### config.mk
export PLATFORM = asap7
export DESIGN_NAME = dram_cmd_gen
export DESIGN_NICKNAME = d
export VERILOG_FILES = /design/src/rtl/dram_cmd_gen.sv
export SDC_FILE = /design/constraint.sdc
export NUM_CORES = 1
export LEC_CHECK = 0
export ABC_AREA = 1
export BUFFER_PORTS_ARGS = -buffer_cell BUFx3_ASAP7_75t_R
export CAP_MARGIN = 10
export CORE_UTILIZATION = 34
export CORNER = BC
export CTS_CLUSTER_SIZE = 12
export DETAILED_ROUTE_END_ITERATION = 10
export PLACE_DENSITY = 0.61
export SKIP_CTS_REPAIR_TIMING = 1
export SYNTH_ARGS = -nofsm -noshare
export SYNTH_HDL_FRONTEND = slang
export SYNTH_SLANG_ARGS = --single-unit
### constraint.sdc
# times in ps, capacitances in fF
create_clock -name dimm_clock -period 359 [get_ports dimm_clock]
set_input_delay 17.95 -clock dimm_clock [delete_from_list [all_inputs] [get_ports dimm_clock]]
set_output_delay 17.95 -clock dimm_clock [all_outputs]
set_load 1 [all_outputs]
### src/rtl/dram_cmd_gen.sv
// rtl/dram_cmd_gen.sv - closed-page DRAM command sequencer: ACT, RD/WR, PRE per request with tRCD/tCL/tCWL/tRAS/tWR/tRP spacing
module dram_cmd_gen #(
    parameter int T_RCD   = 39,
    parameter int T_CL    = 40,
    parameter int T_CWL   = 38,
    parameter int T_BURST = 8,
    parameter int T_RAS   = 76,
    parameter int T_WR    = 72,
    parameter int T_RP    = 39
) (
    input  logic        dimm_clock,
    input  logic        reset,
    input  logic        req_valid,
    output logic        req_ready,
    input  logic [1:0]  req_op,
    input  logic [15:0] req_row,
    input  logic [2:0]  req_bg,
    input  logic [1:0]  req_bank,
    input  logic [9:0]  req_col,
    output logic        cmd_valid,
    output logic [1:0]  cmd_code,
    output logic [2:0]  cmd_bg,
    output logic [1:0]  cmd_bank,
    output logic [15:0] cmd_row,
    output logic [9:0]  cmd_col,
    output logic        data_done,
    output logic        op_err
);

    localparam logic [2:0] IDLE      = 3'd0;
    localparam logic [2:0] ACT       = 3'd1;
    localparam logic [2:0] WAIT_RCD  = 3'd2;
    localparam logic [2:0] COL       = 3'd3;
    localparam logic [2:0] WAIT_DATA = 3'd4;
    localparam logic [2:0] WAIT_PRE  = 3'd5;
    localparam logic [2:0] PRE       = 3'd6;
    localparam logic [2:0] WAIT_RP   = 3'd7;

    localparam logic [1:0] CMD_ACT = 2'd0;
    localparam logic [1:0] CMD_RD  = 2'd1;
    localparam logic [1:0] CMD_WR  = 2'd2;
    localparam logic [1:0] CMD_PRE = 2'd3;

    // Down-counter loads: each wait state runs load+1 cycles before its exit cycle.
    localparam logic [15:0] RCD_LOAD     = 16'(T_RCD - 2);
    localparam logic [15:0] RD_DATA_LOAD = 16'(T_CL + T_BURST - 2);
    localparam logic [15:0] WR_DATA_LOAD = 16'(T_CWL + T_BURST - 2);
    localparam logic [15:0] WR_REC_LOAD  = 16'(T_WR - 1);
    localparam logic [15:0] RP_LOAD      = 16'(T_RP - 2);
    localparam logic [16:0] RAS_LIM      = 17'(T_RAS);

    logic [2:0]  state, state_n;
    logic [15:0] wait_cnt, wait_n;
    logic [15:0] ras_cnt;
    logic [1:0]  op_q;
    logic [15:0] row_q;
    logic [2:0]  bg_q;
    logic [1:0]  bank_q;
    logic [9:0]  col_q;
    logic        accept, is_write, ras_ok;

    assign accept   = req_valid && req_ready && (state == IDLE);
    assign is_write = (op_q == 2'd1);
    // True when the next cycle is at least T_RAS after the ACT cycle.
    assign ras_ok   = ({1'b0, ras_cnt} + 17'd1) >= RAS_LIM;

    always_comb begin
        state_n = state;
        wait_n  = wait_cnt;
        case (state)
            IDLE: begin
                if (accept && req_op != 2'd3) state_n = ACT;
            end
            ACT: begin
                if (T_RCD == 1) begin
                    state_n = COL;
                end else begin
                    state_n = WAIT_RCD;
                    wait_n  = RCD_LOAD;
                end
            end
            WAIT_RCD: begin
                if (wait_cnt == 16'd0) state_n = COL;
                else wait_n = wait_cnt - 16'd1;
            end
            COL: begin
                state_n = WAIT_DATA;
                wait_n  = is_write ? WR_DATA_LOAD : RD_DATA_LOAD;
            end
            WAIT_DATA: begin
                if (wait_cnt == 16'd0) begin
                    if (!is_write && ras_ok) begin
                        state_n = PRE;
                    end else begin
                        state_n = WAIT_PRE;
                        wait_n  = is_write ? WR_REC_LOAD : 16'd0;
                    end
                end else begin
                    wait_n = wait_cnt - 16'd1;
                end
            end
            WAIT_PRE: begin
                if (wait_cnt == 16'd0) begin
                    if (ras_ok) state_n = PRE;
                end else begin
                    wait_n = wait_cnt - 16'd1;
                end
            end
            PRE: begin
                if (T_RP == 1) begin
                    state_n = IDLE;
                end else begin
                    state_n = WAIT_RP;
                    wait_n  = RP_LOAD;
                end
            end
            WAIT_RP: begin
                if (wait_cnt == 16'd0) state_n = IDLE;
                else wait_n = wait_cnt - 16'd1;
            end
            default: state_n = IDLE;
        endcase
    end

    always_ff @(posedge dimm_clock) begin
        if (reset) begin
            state     <= IDLE;
            wait_cnt  <= 16'd0;
            ras_cnt   <= 16'd0;
            req_ready <= 1'b0;
            op_err    <= 1'b0;
            op_q      <= 2'd0;
            row_q     <= 16'd0;
            bg_q      <= 3'd0;
            bank_q    <= 2'd0;
            col_q     <= 10'd0;
        end else begin
            state     <= state_n;
            wait_cnt  <= wait_n;
            req_ready <= (state_n == IDLE);
            op_err    <= accept && (req_op == 2'd3);
            if (state_n == ACT && state == IDLE) ras_cnt <= 16'd0;
            else if (ras_cnt != 16'hFFFF) ras_cnt <= ras_cnt + 16'd1;
            if (accept) begin
                op_q   <= req_op;
                row_q  <= req_row;
                bg_q   <= req_bg;
                bank_q <= req_bank;
                col_q  <= req_col;
            end
        end
    end

    always_comb begin
        cmd_valid = 1'b0;
        cmd_code  = 2'd0;
        cmd_bg    = 3'd0;
        cmd_bank  = 2'd0;
        cmd_row   = 16'd0;
        cmd_col   = 10'd0;
        case (state)
            ACT: begin
                cmd_valid = 1'b1;
                cmd_code  = CMD_ACT;
                cmd_bg    = bg_q;
                cmd_bank  = bank_q;
                cmd_row   = row_q;
            end
            COL: begin
                cmd_valid = 1'b1;
                cmd_code  = is_write ? CMD_WR : CMD_RD;
                cmd_bg    = bg_q;
                cmd_bank  = bank_q;
                cmd_col   = col_q;
            end
            PRE: begin
                cmd_valid = 1'b1;
                cmd_code  = CMD_PRE;
                cmd_bg    = bg_q;
                cmd_bank  = bank_q;
            end
            default: ;
        endcase
    end

    assign data_done = (state == WAIT_DATA) && (wait_cnt == 16'd0);

endmodule

==> results of run 1 <==
cell usage after synthesis:
| library cell | count | share of area |
|---|---|---|
| OAI21x1_ASAP7_75t_R | 26 | 0.051 |
| INVx2_ASAP7_75t_R | 2 | 0.0019 |
| BUFx12f_ASAP7_75t_R | 1 | 0.0044 |
| AND2x2_ASAP7_75t_R | 16 | 0.023 |
| DFFHQNx1_ASAP7_75t_R | 70 | 0.34 |
| OR4x1_ASAP7_75t_R | 1 | 0.0017 |
| NAND3x1_ASAP7_75t_R | 4 | 0.011 |
| AND3x1_ASAP7_75t_R | 10 | 0.015 |
| BUFx6f_ASAP7_75t_R | 2 | 0.0049 |
| OAI22x1_ASAP7_75t_R | 2 | 0.0049 |
| INVx3_ASAP7_75t_R | 3 | 0.0037 |
| INVx6_ASAP7_75t_R | 1 | 0.0019 |
| BUFx2_ASAP7_75t_R | 13 | 0.016 |
| BUFx8_ASAP7_75t_R | 1 | 0.0029 |
| NOR2x2_ASAP7_75t_R | 13 | 0.032 |
| XOR2x2_ASAP7_75t_R | 15 | 0.040 |
| NAND2x2_ASAP7_75t_R | 9 | 0.022 |
| NOR2x1_ASAP7_75t_R | 84 | 0.12 |
| OA211x2_ASAP7_75t_R | 33 | 0.064 |
| OA21x2_ASAP7_75t_R | 18 | 0.031 |
| AOI21x1_ASAP7_75t_R | 21 | 0.041 |
| XNOR2x2_ASAP7_75t_R | 4 | 0.011 |
| NAND2x1_ASAP7_75t_R | 58 | 0.085 |
| AOI211x1_ASAP7_75t_R | 1 | 0.0029 |
| INVx1_ASAP7_75t_R | 41 | 0.030 |
| AO21x1_ASAP7_75t_R | 13 | 0.019 |
| AND2x6_ASAP7_75t_R | 1 | 0.0029 |
| NOR3x2_ASAP7_75t_R | 1 | 0.0049 |
| NAND3x2_ASAP7_75t_R | 1 | 0.0049 |
| BUFx3_ASAP7_75t_R | 1 | 0.0015 |
| AND4x1_ASAP7_75t_R | 2 | 0.0034 |
cells by family after synthesis:
logic type                after synthesis  synth area share
AOI/OAI and AO/OA                     114             0.213
xor gates and xnor gates               19            0.0509
DFF                                    70             0.341
and+or+nand+nor                       200             0.328
buffers and inverters                  65            0.0670
final timing paths:
check,startpoint,endpoint,slack [ps],cells after the start
max,ras_cnt[0]$_SDFFE_PP0P_,wait_cnt[4]$_SDFFE_PP0P_,62,12
min,req_op[1],op_q[1]$_SDFFE_PP0P_,7,4
min reg2reg,ras_cnt[15]$_SDFFE_PP0P_,ras_cnt[15]$_SDFFE_PP0P_,41,1
max reg2reg,ras_cnt[0]$_SDFFE_PP0P_,wait_cnt[4]$_SDFFE_PP0P_,62,12
area by class of cell:
| type | instances | area, um2 | share of cell area |
|---|---|---|---|
| well taps | 96 | 2.80 | 0.0374 |
| multi-input cells | 333 | 35.4 | 0.473 |
| clock buffers | 14 | 2.22 | 0.0296 |
| inverters | 47 | 2.26 | 0.0302 |
| flip-flops and latches | 70 | 20.4 | 0.272 |
| clock inverters | 2 | 0.175 | 0.00233 |
| repair buffers | 144 | 11.6 | 0.155 |
placed cells by master, fill, tap and decap left out, types with 9 or more instances in the layout:
master	netlist	routed
DFFHQNx1_ASAP7_75t_R	70	70
BUFx3_ASAP7_75t_R	1	74
BUFx2_ASAP7_75t_R	13	70
INVx1_ASAP7_75t_R	41	40
AND3x1_ASAP7_75t_R	10	10
BUFx4_ASAP7_75t_R	0	9
OA211x2_ASAP7_75t_R	33	33
NOR2x1_ASAP7_75t_R	84	84
OA21x2_ASAP7_75t_R	18	18
AO21x1_ASAP7_75t_R	13	13
NAND2x2_ASAP7_75t_R	9	9
AND2x2_ASAP7_75t_R	16	16
NAND2x1_ASAP7_75t_R	58	58
AOI21x1_ASAP7_75t_R	21	21
NOR2x2_ASAP7_75t_R	13	13
XOR2x2_ASAP7_75t_R	15	15
OAI21x1_ASAP7_75t_R	26	26
critical path: stages, from the launching register on:
cell and delay [ps]:
DFFHQNx1_ASAP7_75t_R 49, NOR2x2_ASAP7_75t_R 22, NAND2x1_ASAP7_75t_R 18, NOR2x1_ASAP7_75t_R 21, NAND2x1_ASAP7_75t_R 14, NAND2x1_ASAP7_75t_R 11, NAND2x1_ASAP7_75t_R 12, NOR2x1_ASAP7_75t_R 11
NAND2x1_ASAP7_75t_R 13, OAI21x1_ASAP7_75t_R 12, OAI21x1_ASAP7_75t_R 61, NOR2x1_ASAP7_75t_R 30, NOR2x2_ASAP7_75t_R 10
flip-flops by register name, summed over array words and instances (netlist names), 2 cells and up:
| name | cells |
|---|---|
| ras_cnt | 16 |
| row_q | 16 |
| wait_cnt | 16 |
| col_q | 10 |
| bg_q | 3 |
| state | 3 |
| bank_q | 2 |
| op_q | 2 |
metal layers:
metal | vias up | global-route usage
M4 | 72 | 0.0251
M2 | 2276 | 0.135
M7 | - | 0
M6 | 0 | 0
M1 | 1787 | -
M3 | 158 | 0.129
M5 | 0 | 0.0225
report_power, final:
| part | internal, mW | switching, mW | total (mW) |
|---|---|---|---|
| combinational | 0.206 | 0.221 | 0.426 |
| sequential | 0.355 | 0.0389 | 0.394 |
| clock | 0.166 | 0.117 | 0.283 |
| total | 0.727 | 0.377 | 1.10 |
==> results by stage, run 1 <==
Layout:
- Once layout is complete, the cells apart from fillers number 706.
- The fraction of layout cells with a size suffix above 1 is 0.456.
- The count of fill cells added during filler insertion is 850.
- The final antenna diode count is 0.
- The synthesis-to-layout area growth is 25.2%.
- At the end of the flow, the number of nets in the layout was 641.
- The total non-filler cell area in the finished layout is 74.9 um2.
- The final core utilization is 0.437.

Clock tree:
- The number of buffers added by the clock tree synthesis step is 9.
- Counting along the longest clock path gives a buffer depth of 2.
- After clock tree synthesis, the clock-pin slew on the worst setup and hold paths is 18 ps.
- The buffer cell driving the clock tree root is BUFx4_ASAP7_75t_R.
- The deepest level of the CTS H-tree is 3.
- TritonCTS built the clock tree.
- For this design, the sink count on the clock tree is 70.
- The worst-skew pair later-pin latency is 48 ps.

Route:
- After detailed routing, the number of remaining DRC violations is 0.
- The per-cell via count in the routed design is 6.08.
- The detailed-route wire length is 1200 um.
- After detailed routing, the M3 layer carries 613 um of wire.
- Routed signal wires occupy layers up through M5.
- Wire segments on M4 add up to 67 um in the final route.
- After detailed routing, the average wire length per cell comes to 1.69 um.
- The detailed router put a total of 462 um of wire on M2.
- After the first detailed-routing iteration, the DRC count stood at 78.
- The number of optimization iterations in the first detailed-route pass is 3.
- The via count is 4293.
- The count of nets left with antenna violations once routing finished came out at 0.

Pwr:
- IR analysis of the VDD net gives a maximum drop of 3740 uV.
- The total power is 1.10 mW.
- For this design the ratio of total power to cell area is 14700 mW/mm2.
- The analysis attributes to cell leakage a power of 47.9 nW.

Placed design:
- The placed cell count is 621.
- The number of buffers inserted by port buffering is 72.
- Timing analysis after detailed placement gives a worst setup slack of 59.7 ps.
- After legalization and detailed placement, the total HPWL measured 833 um.
- The total cell area at the placement stage is 67.5 um2.
- At the end of routability-driven placement, the weighted congestion stood at 0.523.

Job:
- The tool flagged a number of max-cap violations equal to 0.

STA:
- The remaining max-slew budget at the tightest pin is 0.554.
- Dividing the final minimum period by the clock period gives 0.829.
- The number of setup violations in the final report is 0.
- Setup repair after global routing left no endpoint under its margin.
- The final worst clock skew is 2.88 ps.
- At the pin with the least slew margin, the transition time is 143 ps.
- The final setup TNS is 0 ps.
- The worst path setup slack after routing is 61.5 ps.
- The final count of hold timing violations is 0.
- The worst hold slack is 6.80 ps.
- The number of pins with negative max-slew slack in the final report is 0.
- The final critical-path required period is 297 ps.
- For this run, the top clock speed supported by timing is 3360 MHz.

GRT:
- The total overflow left after global routing is 0.
- The global-route wire length before repair is 1900 um.
- The total routing usage reported by global routing is 0.0639.
- The via count of the first global-routing pass is 4004.
- The maximum number of pins on one net before global-route repair is 66.

Setup path:
- The startpoint kind of the worst setup timing path is a flop.
- The critical path arrival is 338 ps.
- In this run the worst path has a maximum fanout of 16.
- The setup path with the least slack is of type flop to flop.
- The required time of the critical path is 399 ps.
- The nature of the critical path endpoint is a flop.

Logic synthesis:
- The net count after synthesis is 504.
- In this run, synthesis produced a sequential element count of 70.
- Synthesis instantiated 31 different standard cells from the library.
- The average cell area after synthesis is 0.128 um2.
- For this run, the number of Yosys warnings is 1.
- In this run the cell area of the synthesized design comes to 59.9 um2.
- The synthesized netlist cell count is 468.
- The register area share after synthesis is 0.341.

Floorplan:
- For this configuration, the core starts out at a cell density of 0.349.
- The count of boundary I/O pins is 73.
- The row count is 48.
- In this run the standard cell core region covers 171 um2.
- The floorplan step defined a die boundary enclosing 233 um2.
- The die width is 15.3 um.
- Measured along the y axis, the die boundary spans 15.3 um.

Outcome:
- The flow ran to the end, and the final reports show no timing, DRC or antenna violations.

Hold path:
- In this run the worst hold path is classified as primary input to flop.
Note: power is estimated with default switching activity, not from simulation.
==> run 2: changes to the inputs <==
ABC_AREA = 0   (was 1)
PLACE_DENSITY = 0.62   (was 0.61)
clock period = 290 ps   (was 359 ps; I/O delays follow)
==> results by stage, run 2 <==
STA:
- The worst hold slack is -0.249 ps.
- For the pin with the worst max-slew slack, the measured transition is 111 ps.
- The number of setup violations in the final report is 0.
- The final count of hold timing violations was 1.
- The number of pins with negative max-slew slack in the final report is 0.
- The smallest clock period supported by the final layout is computed as 266 ps.
- Setup repair after global routing left no endpoint under its margin.
- Static timing analysis puts the maximum clock frequency at 3760 MHz.
- The final setup TNS is 0 ps.
- In this run the tightest slew margin relative to its limit is 0.654.
- The final worst clock skew is 3.35 ps.
- Dividing the final minimum period by the clock period gives 0.917.

Layout:
- The top cell types in the final layout, fill and taps aside, are BUFx3_ASAP7_75t_R, DFFHQNx1_ASAP7_75t_R, BUFx2_ASAP7_75t_R.
- After the last flow step, the layout net total stands at 586.
- The total non-filler cell area in the finished layout is 68.9 um2.
- The final core utilization is 0.444.
- In the final layout, the share of cells above drive strength 1 is 0.468.
- The number of antenna diodes in the final layout is 0.
- Summing all multi-input logic gate instances after layout gives 30.1 um2.
- The most common cell after layout, fill and taps aside is BUFx3_ASAP7_75t_R.
- The sequential cell area is 20.4 um2.
- The largest registers in the layout are ras_cnt x16, row_q x16, wait_cnt x16.
- The synthesis-to-layout area growth is 28.5%.
- The count of fill cells added during filler insertion is 715.

Pwr:
- For this design the ratio of total power to cell area is 23600 mW/mm2.
- The switching share of power is 0.384.
- The internal power of the cells totals 1.00 mW.
- The share of total power dissipated in the clock network is 0.172.
- Across the VDD grid, the largest voltage drop is 5190 uV.
- Summed over all nets, the switching power comes to 623 uW.
- Of the total power, registers draw 0.350.
- In this run the static leakage power is 44.7 nW.
- The combinational share of power is 0.478.

Logic synthesis:
- After synthesis the cells add up to 53.6 um2.
- By area the synthesized netlist is led by DFFHQNx1_ASAP7_75t_R, OA211x2_ASAP7_75t_R, NOR2x1_ASAP7_75t_R.
- The share of the synthesized area in the top cell type is 0.381.
- The total of flip-flops plus latches after synthesis is 70.
- The cell type contributing the most total cell area after synthesis is DFFHQNx1_ASAP7_75t_R.
- Counting instances in the post-synthesis netlist gives the leading cell types as DFFHQNx1_ASAP7_75t_R, NOR2x1_ASAP7_75t_R, NAND2x1_ASAP7_75t_R, OA211x2_ASAP7_75t_R, AND3x1_ASAP7_75t_R.
- The leading cell type by number of instances after synthesis is DFFHQNx1_ASAP7_75t_R.
- The count of cell types in the netlist is 38.
- For this run, the number of Yosys warnings is 1.
- The average cell area after synthesis is 0.131 um2.
- The register area share after synthesis is 0.381.
- After technology mapping, the gate count stands at 409.
- For this run, the leading register cell type out of synthesis is DFFHQNx1_ASAP7_75t_R.
- The net count after synthesis is 445.
- The proportion of register bits with asynchronous set or reset after synthesis is 0.

Clock tree:
- The CTS tree is done.
- Clock tree synthesis selected as its root buffer the cell BUFx4_ASAP7_75t_R.
- In this run, CTS created clock tree buffers numbering 9.
- The number of sinks handled by clock tree synthesis is 70.
- Clock-pin slew was measured on the worst setup and hold paths at 18 ps.
- The deepest level of the CTS H-tree is 3.
- The maximum root-to-sink buffer count is 2.
- The worst-skew pair later-pin latency is 48 ps.

Route:
- The detailed-route wire length is 1140 um.
- In the routed design, unresolved DRC markers number 0.
- The via count is 4306.
- After detailed routing, the number of vias per cell comes to 6.66.
- The average wire per standard cell is 1.76 um.
- The number of nets still failing antenna checks after routing is 0.
- The number of optimization iterations in the first detailed-route pass is 4.
- In this run, the number of DRC markers left after iteration 0 of detailed routing was 100.

GRT:
- The maximum number of pins on one net before global-route repair is 59.
- The global-route congestion overflow total is 0.
- The first global-routing pass estimated 1740 um of wire.
- The via count of the first global-routing pass is 3582.
- Across every metal layer, demand over resource in global routing totals 0.0627.

Floorplan:
- The initial utilization of the core area, before any placement, comes to 0.346.
- The die width is 14.6 um.
- The floorplan step defined a core boundary enclosing 155 um2.
- In this run the core area contains 46 standard-cell rows.
- The die covers 212 um2.
- 73 I/O pins were placed.
- The floorplan die height is 14.6 um.

Placed design:
- The total cell area at the placement stage is 62.0 um2.
- Buffers placed on the I/O ports in this run total 72.
- The routability-driven placement congestion ratio is 0.555.
- The HPWL after detailed placement is 784 um.

Setup path:
- The nature of the critical path endpoint is a flop.
- The worst register-to-register path begins at ras_cnt[4]$_SDFFE_PP0P_.
- Across all register-to-register paths, the minimum setup slack is 24 ps.
- At the worst endpoint, the required time is 337 ps.
- Along the worst path, the maximum fanout reaches 8.
- The endpoint of the lowest-slack register-to-register path is wait_cnt[13]$_SDFFE_PP0P_.
- The class of the most critical setup path is flop to flop.
- The end point of the critical path is wait_cnt[13]$_SDFFE_PP0P_.
- The startpoint kind of the worst setup timing path is a flop.
- The critical path arrival is 313 ps.
- The depth of the most critical reg-to-reg path is 8.
- The critical path starts at ras_cnt[4]$_SDFFE_PP0P_.

Job:
- The number of violations of the max-capacitance limit is 0.

Outcome:
- The run finished, with violations left.
- The checks that failed: hold timing.

Hold path:
- The min-delay analysis places its worst path in the category primary input to flop.
[run 2: layout make-up]
| type | count | area share |
|---|---|---|
| Multi-Input combinational cell | 291 | 0.438 |
| Inverter | 21 | 0.0133 |
| Sequential cell | 70 | 0.296 |
| Tap cell | 92 | 0.0390 |
| Clock inverter | 5 | 0.00699 |
| Timing Repair Buffer | 157 | 0.187 |
| Clock buffer | 11 | 0.0201 |
[run 2: how the worst min path moves through the flow]
stage / cells after the start / start / slack [ps] / endpoint
after floorplan: 1 / req_op[0] / 17 / op_err$_SDFF_PP0_
after global placement: 2 / req_op[0] / 31 / op_err$_SDFF_PP0_
after detailed placement: 2 / req_op[0] / 31 / op_err$_SDFF_PP0_
after CTS: 2 / req_op[0] / -21 / op_err$_SDFF_PP0_
after global routing: 3 / reset / 0.008 / wait_cnt[2]$_SDFFE_PP0P_
final: 3 / reset / -0.2 / wait_cnt[2]$_SDFFE_PP0P_
[run 2: per-stage QoR]
stage | setup WS, ps | hold WS [ps] | power [mW] | std cells
final | 24.1 | -0.249 | 1.63 | 647
after global routing | 15.6 | 0.00764 | 1.67 | 647
after CTS | 23.2 | -21.3 | 1.60 | 578
after detailed placement | 19.5 | 31.2 | 1.33 | 562
after global placement | 22.6 | 31.2 | 1.33 | 562
after floorplan | 29.1 | 17.3 | 1.24 | 409
[run 2: routing by layer]
| metal | GRT usage | vias up | wire length, um |
|---|---|---|---|
| M6 | 0 | 0 | 0 |
| M4 | 0.0192 | 46 | 87 |
| M1 | - | 1734 | - |
| M7 | 0 | - | 0 |
| M2 | 0.151 | 2329 | 482 |
| M5 | 0.0247 | 0 | 44 |
| M3 | 0.113 | 197 | 527 |
[run 2: logic make-up after synthesis]
group	count (synthesis)	share of synthesized area
DFF	70	0.381
buffers and inverters	48	0.0577
AOI/OAI and AO/OA	110	0.230
and+or+nand+nor	169	0.294
xor gates and xnor gates	12	0.0365
[run 2: power groups by stage]
stage,sequential [mW],clock (mW),combinational [mW]
detailed placement,0.582,0,0.747
global placement,0.581,0,0.745
finish,0.568,0.280,0.777
global route,0.573,0.295,0.807
floorplan,0.581,0,0.661
CTS,0.568,0.285,0.751
[run 2: worst max-delay path, stage by stage (launching register included)]
cell,delay (ps)
DFFHQNx1_ASAP7_75t_R,46
OR5x1_ASAP7_75t_R,46
OR4x1_ASAP7_75t_R,37
XNOR2x1_ASAP7_75t_R,15
AND4x2_ASAP7_75t_R,34
AO21x2_ASAP7_75t_R,30
BUFx3_ASAP7_75t_R,24
OAI21x1_ASAP7_75t_R,9
AO32x1_ASAP7_75t_R,23
==> run 3: changes to the inputs <==
CORE_ASPECT_RATIO = 1.25   (was unset)
PLACE_DENSITY = unset   (was 0.62)
==> results by stage, run 3 (same netlist as run 2, synthesis figures left out) <==
Outcome:
- The run finished with clean final reports.

Setup path:
- Across all register-to-register paths, the minimum setup slack is 23 ps.
- The startpoint kind of the worst setup timing path is a flop.
- The launching instance or port of the critical path is ras_cnt[3]$_SDFFE_PP0P_.
- The required time of the critical path is 336 ps.
- The slowest stage of the critical path belongs to the cell DFFHQNx1_ASAP7_75t_R.
- Traced cell by cell, the critical path runs through OR5x1, OR4x1, XNOR2x1, AND4x2, AO21x2, BUFx3, OAI21x1, AO32x1.
- For the worst flop-to-flop path, the logic depth is 8.
- The worst setup path is captured at a flop.
- The worst register-to-register path ends at wait_cnt[13]$_SDFFE_PP0P_.
- The largest single stage delay on the critical path is 48 ps.
- The critical path is of the flop to flop type.
- The end point of the critical path is wait_cnt[13]$_SDFFE_PP0P_.
- The worst register-to-register path begins at ras_cnt[3]$_SDFFE_PP0P_.
- In this run the worst path has a maximum fanout of 9.
- The critical path arrival is 313 ps.

Layout:
- Counting the fill cells in the layout gives 755.
- The largest registers in the layout are ras_cnt x16, row_q x16, wait_cnt x16.
- Of the cells placed in the final design, the portion with a size suffix greater than 1 is 0.475.
- The final antenna diode count is 0.
- After the flow finishes, the layout carries non-filler instances totaling 664.
- Leaving out fill and tap cells, the most frequent cells in the layout are BUFx3_ASAP7_75t_R, DFFHQNx1_ASAP7_75t_R, BUFx2_ASAP7_75t_R.
- The synthesis-to-layout area growth is 31.0%.
- The multi-input combinational cells in the finished layout cover a total of 30.1 um2.
- Registers take 20.4 um2.
- The most common cell after layout, fill and taps aside is BUFx3_ASAP7_75t_R.
- At the end of the flow, the number of nets in the layout was 593.

GRT:
- The via count of the first global-routing pass came to 3675.
- For this run, the total global-route usage over all layers was measured as 0.0643.
- Global routing finished with a remaining overflow of 0.
- Entering global routing, the biggest net connects 51 pins.
- The first global-routing pass estimated 1780 um of wire.

Route:
- The detailed-route wire length is 1130 um.
- For this run, the detailed router's first-pass iteration total came to 3.
- Detailed routing placed a total of 542 um of wire on M3.
- The per-cell via count in the routed design is 6.29.
- The detailed router put a total of 465 um of wire on M2.
- Once detail routing completed, the nets flagged for antenna violations numbered 0.
- The number of remaining DRC errors is 0.
- The starting DRC count in detailed routing is 79.
- The average wire per standard cell is 1.70 um.
- The M4 wire length is 67 um.
- The via count is 4179.

Job:
- The tool flagged a number of max-cap violations equal to 0.

STA:
- The final worst clock skew is 3.12 ps.
- The worst hold slack is 5.65 ps.
- Of the available clock period, the critical path in the final layout requires 0.921.
- The final setup TNS is 0 ps.
- The number of pins with negative max-slew slack in the final report came to 0.
- Counting I/O delays and the setup requirement, the final critical path takes 267 ps.
- Setup repair after global routing left no endpoint under its margin.
- The number of setup violations in the final report is 0.
- The final count of hold timing violations is 0.
- At the pin with the least slew margin, the transition time is 102 ps.
- The maximum operating frequency is 3750 MHz.
- In this run the tightest slew margin relative to its limit is 0.680.

Floorplan:
- The core area is 154 um2.
- Pin placement for this block handled 73 I/O pins.
- The die width is 13.2 um.
- The starting density of the core is 0.348.
- The row count is 51.
- From bottom edge to top edge, the die measures 16.0 um.
- The die covers 212 um2.

Clock tree:
- After clock tree synthesis, the clock-pin slew on the worst setup and hold paths is 18 ps.
- The cell sitting at the root of the clock tree is a BUFx4_ASAP7_75t_R.
- Clock tree synthesis found a total of 70 sinks.
- The worst-skew pair later-pin latency is 48 ps.
- The number of buffers added by the clock tree synthesis step is 9.
- TritonCTS built the clock tree.
- The maximum root-to-sink buffer count is 2.
- The deepest level of the CTS H-tree is 3.

Placed design:
- Once detailed placement completed, the half-perimeter wirelength came to 795 um.
- Routability-driven placement finished with a final weighted congestion of 0.562.
- The placed cell count is 578.
- The number of buffers inserted by port buffering is 72.

Hold path:
- The class of the most critical hold timing path is primary input to flop.

Pwr:
- For this design the ratio of total power to cell area is 24200 mW/mm2.
- The maximum resistive drop on vdd is 8730 uV.
- The static leakage is 46.0 nW.
- The completed layout was analyzed and its total power is 1.70 mW.
[run 3: worst max-delay path, delay by kind of cell (launching register included)]
| kind | cells | cell delay (ps) |
|---|---|---|
| xor gates and xnor gates | 1 | 15 |
| and+or+nand+nor | 3 | 117 |
| DFF | 1 | 48 |
| buffers and inverters | 1 | 21 |
| AOI/OAI and AO/OA | 3 | 62 |
[run 3: metal layers]
layer / GRT usage / share of wire
M2: 0.144 / 0.41
M3: 0.122 / 0.48
M4: 0.0181 / 0.059
M5: 0.0314 / 0.050
M6: 0 / 0
M7: 0 / 0
[run 3: cell type report]
cell class,count,area share
inverters,21,0.0131
repair buffers,164,0.191
clock buffers,12,0.0289
well taps,102,0.0424
multi-input cells,291,0.429
clock inverters,4,0.00519
flip-flops and latches,70,0.291
[run 3: how the worst min path moves through the flow]
stage | from | end | slack (ps) | cells past startpoint
3_3_place_gp | req_op[0] | op_err$_SDFF_PP0_ | 32 | 2
3_5_place_dp | req_op[0] | op_err$_SDFF_PP0_ | 32 | 2
2_1_floorplan | req_op[0] | op_err$_SDFF_PP0_ | 17 | 1
5_1_grt | req_op[1] | op_err$_SDFF_PP0_ | 4 | 4
6_report | req_op[1] | op_err$_SDFF_PP0_ | 6 | 4
4_1_cts | req_op[0] | op_err$_SDFF_PP0_ | -21 | 2
[run 3: metrics by stage]
stage	util	instance area (um2)	setup WS (ps)
after floorplan	-	53.6	29.1
after global placement	0.408	62.7	22.5
after detailed placement	0.408	62.7	20.1
after CTS	0.423	65.1	24.3
after global routing	0.456	70.2	16.1
final	0.456	70.2	23.0
[run 3: power by group]
group | leakage, nW | internal (mW) | total (mW) | switching, mW
combinational | 32.4 | 0.384 | 0.791 | 0.407
sequential | 11.4 | 0.497 | 0.563 | 0.0659
clock | 2.10 | 0.198 | 0.345 | 0.147
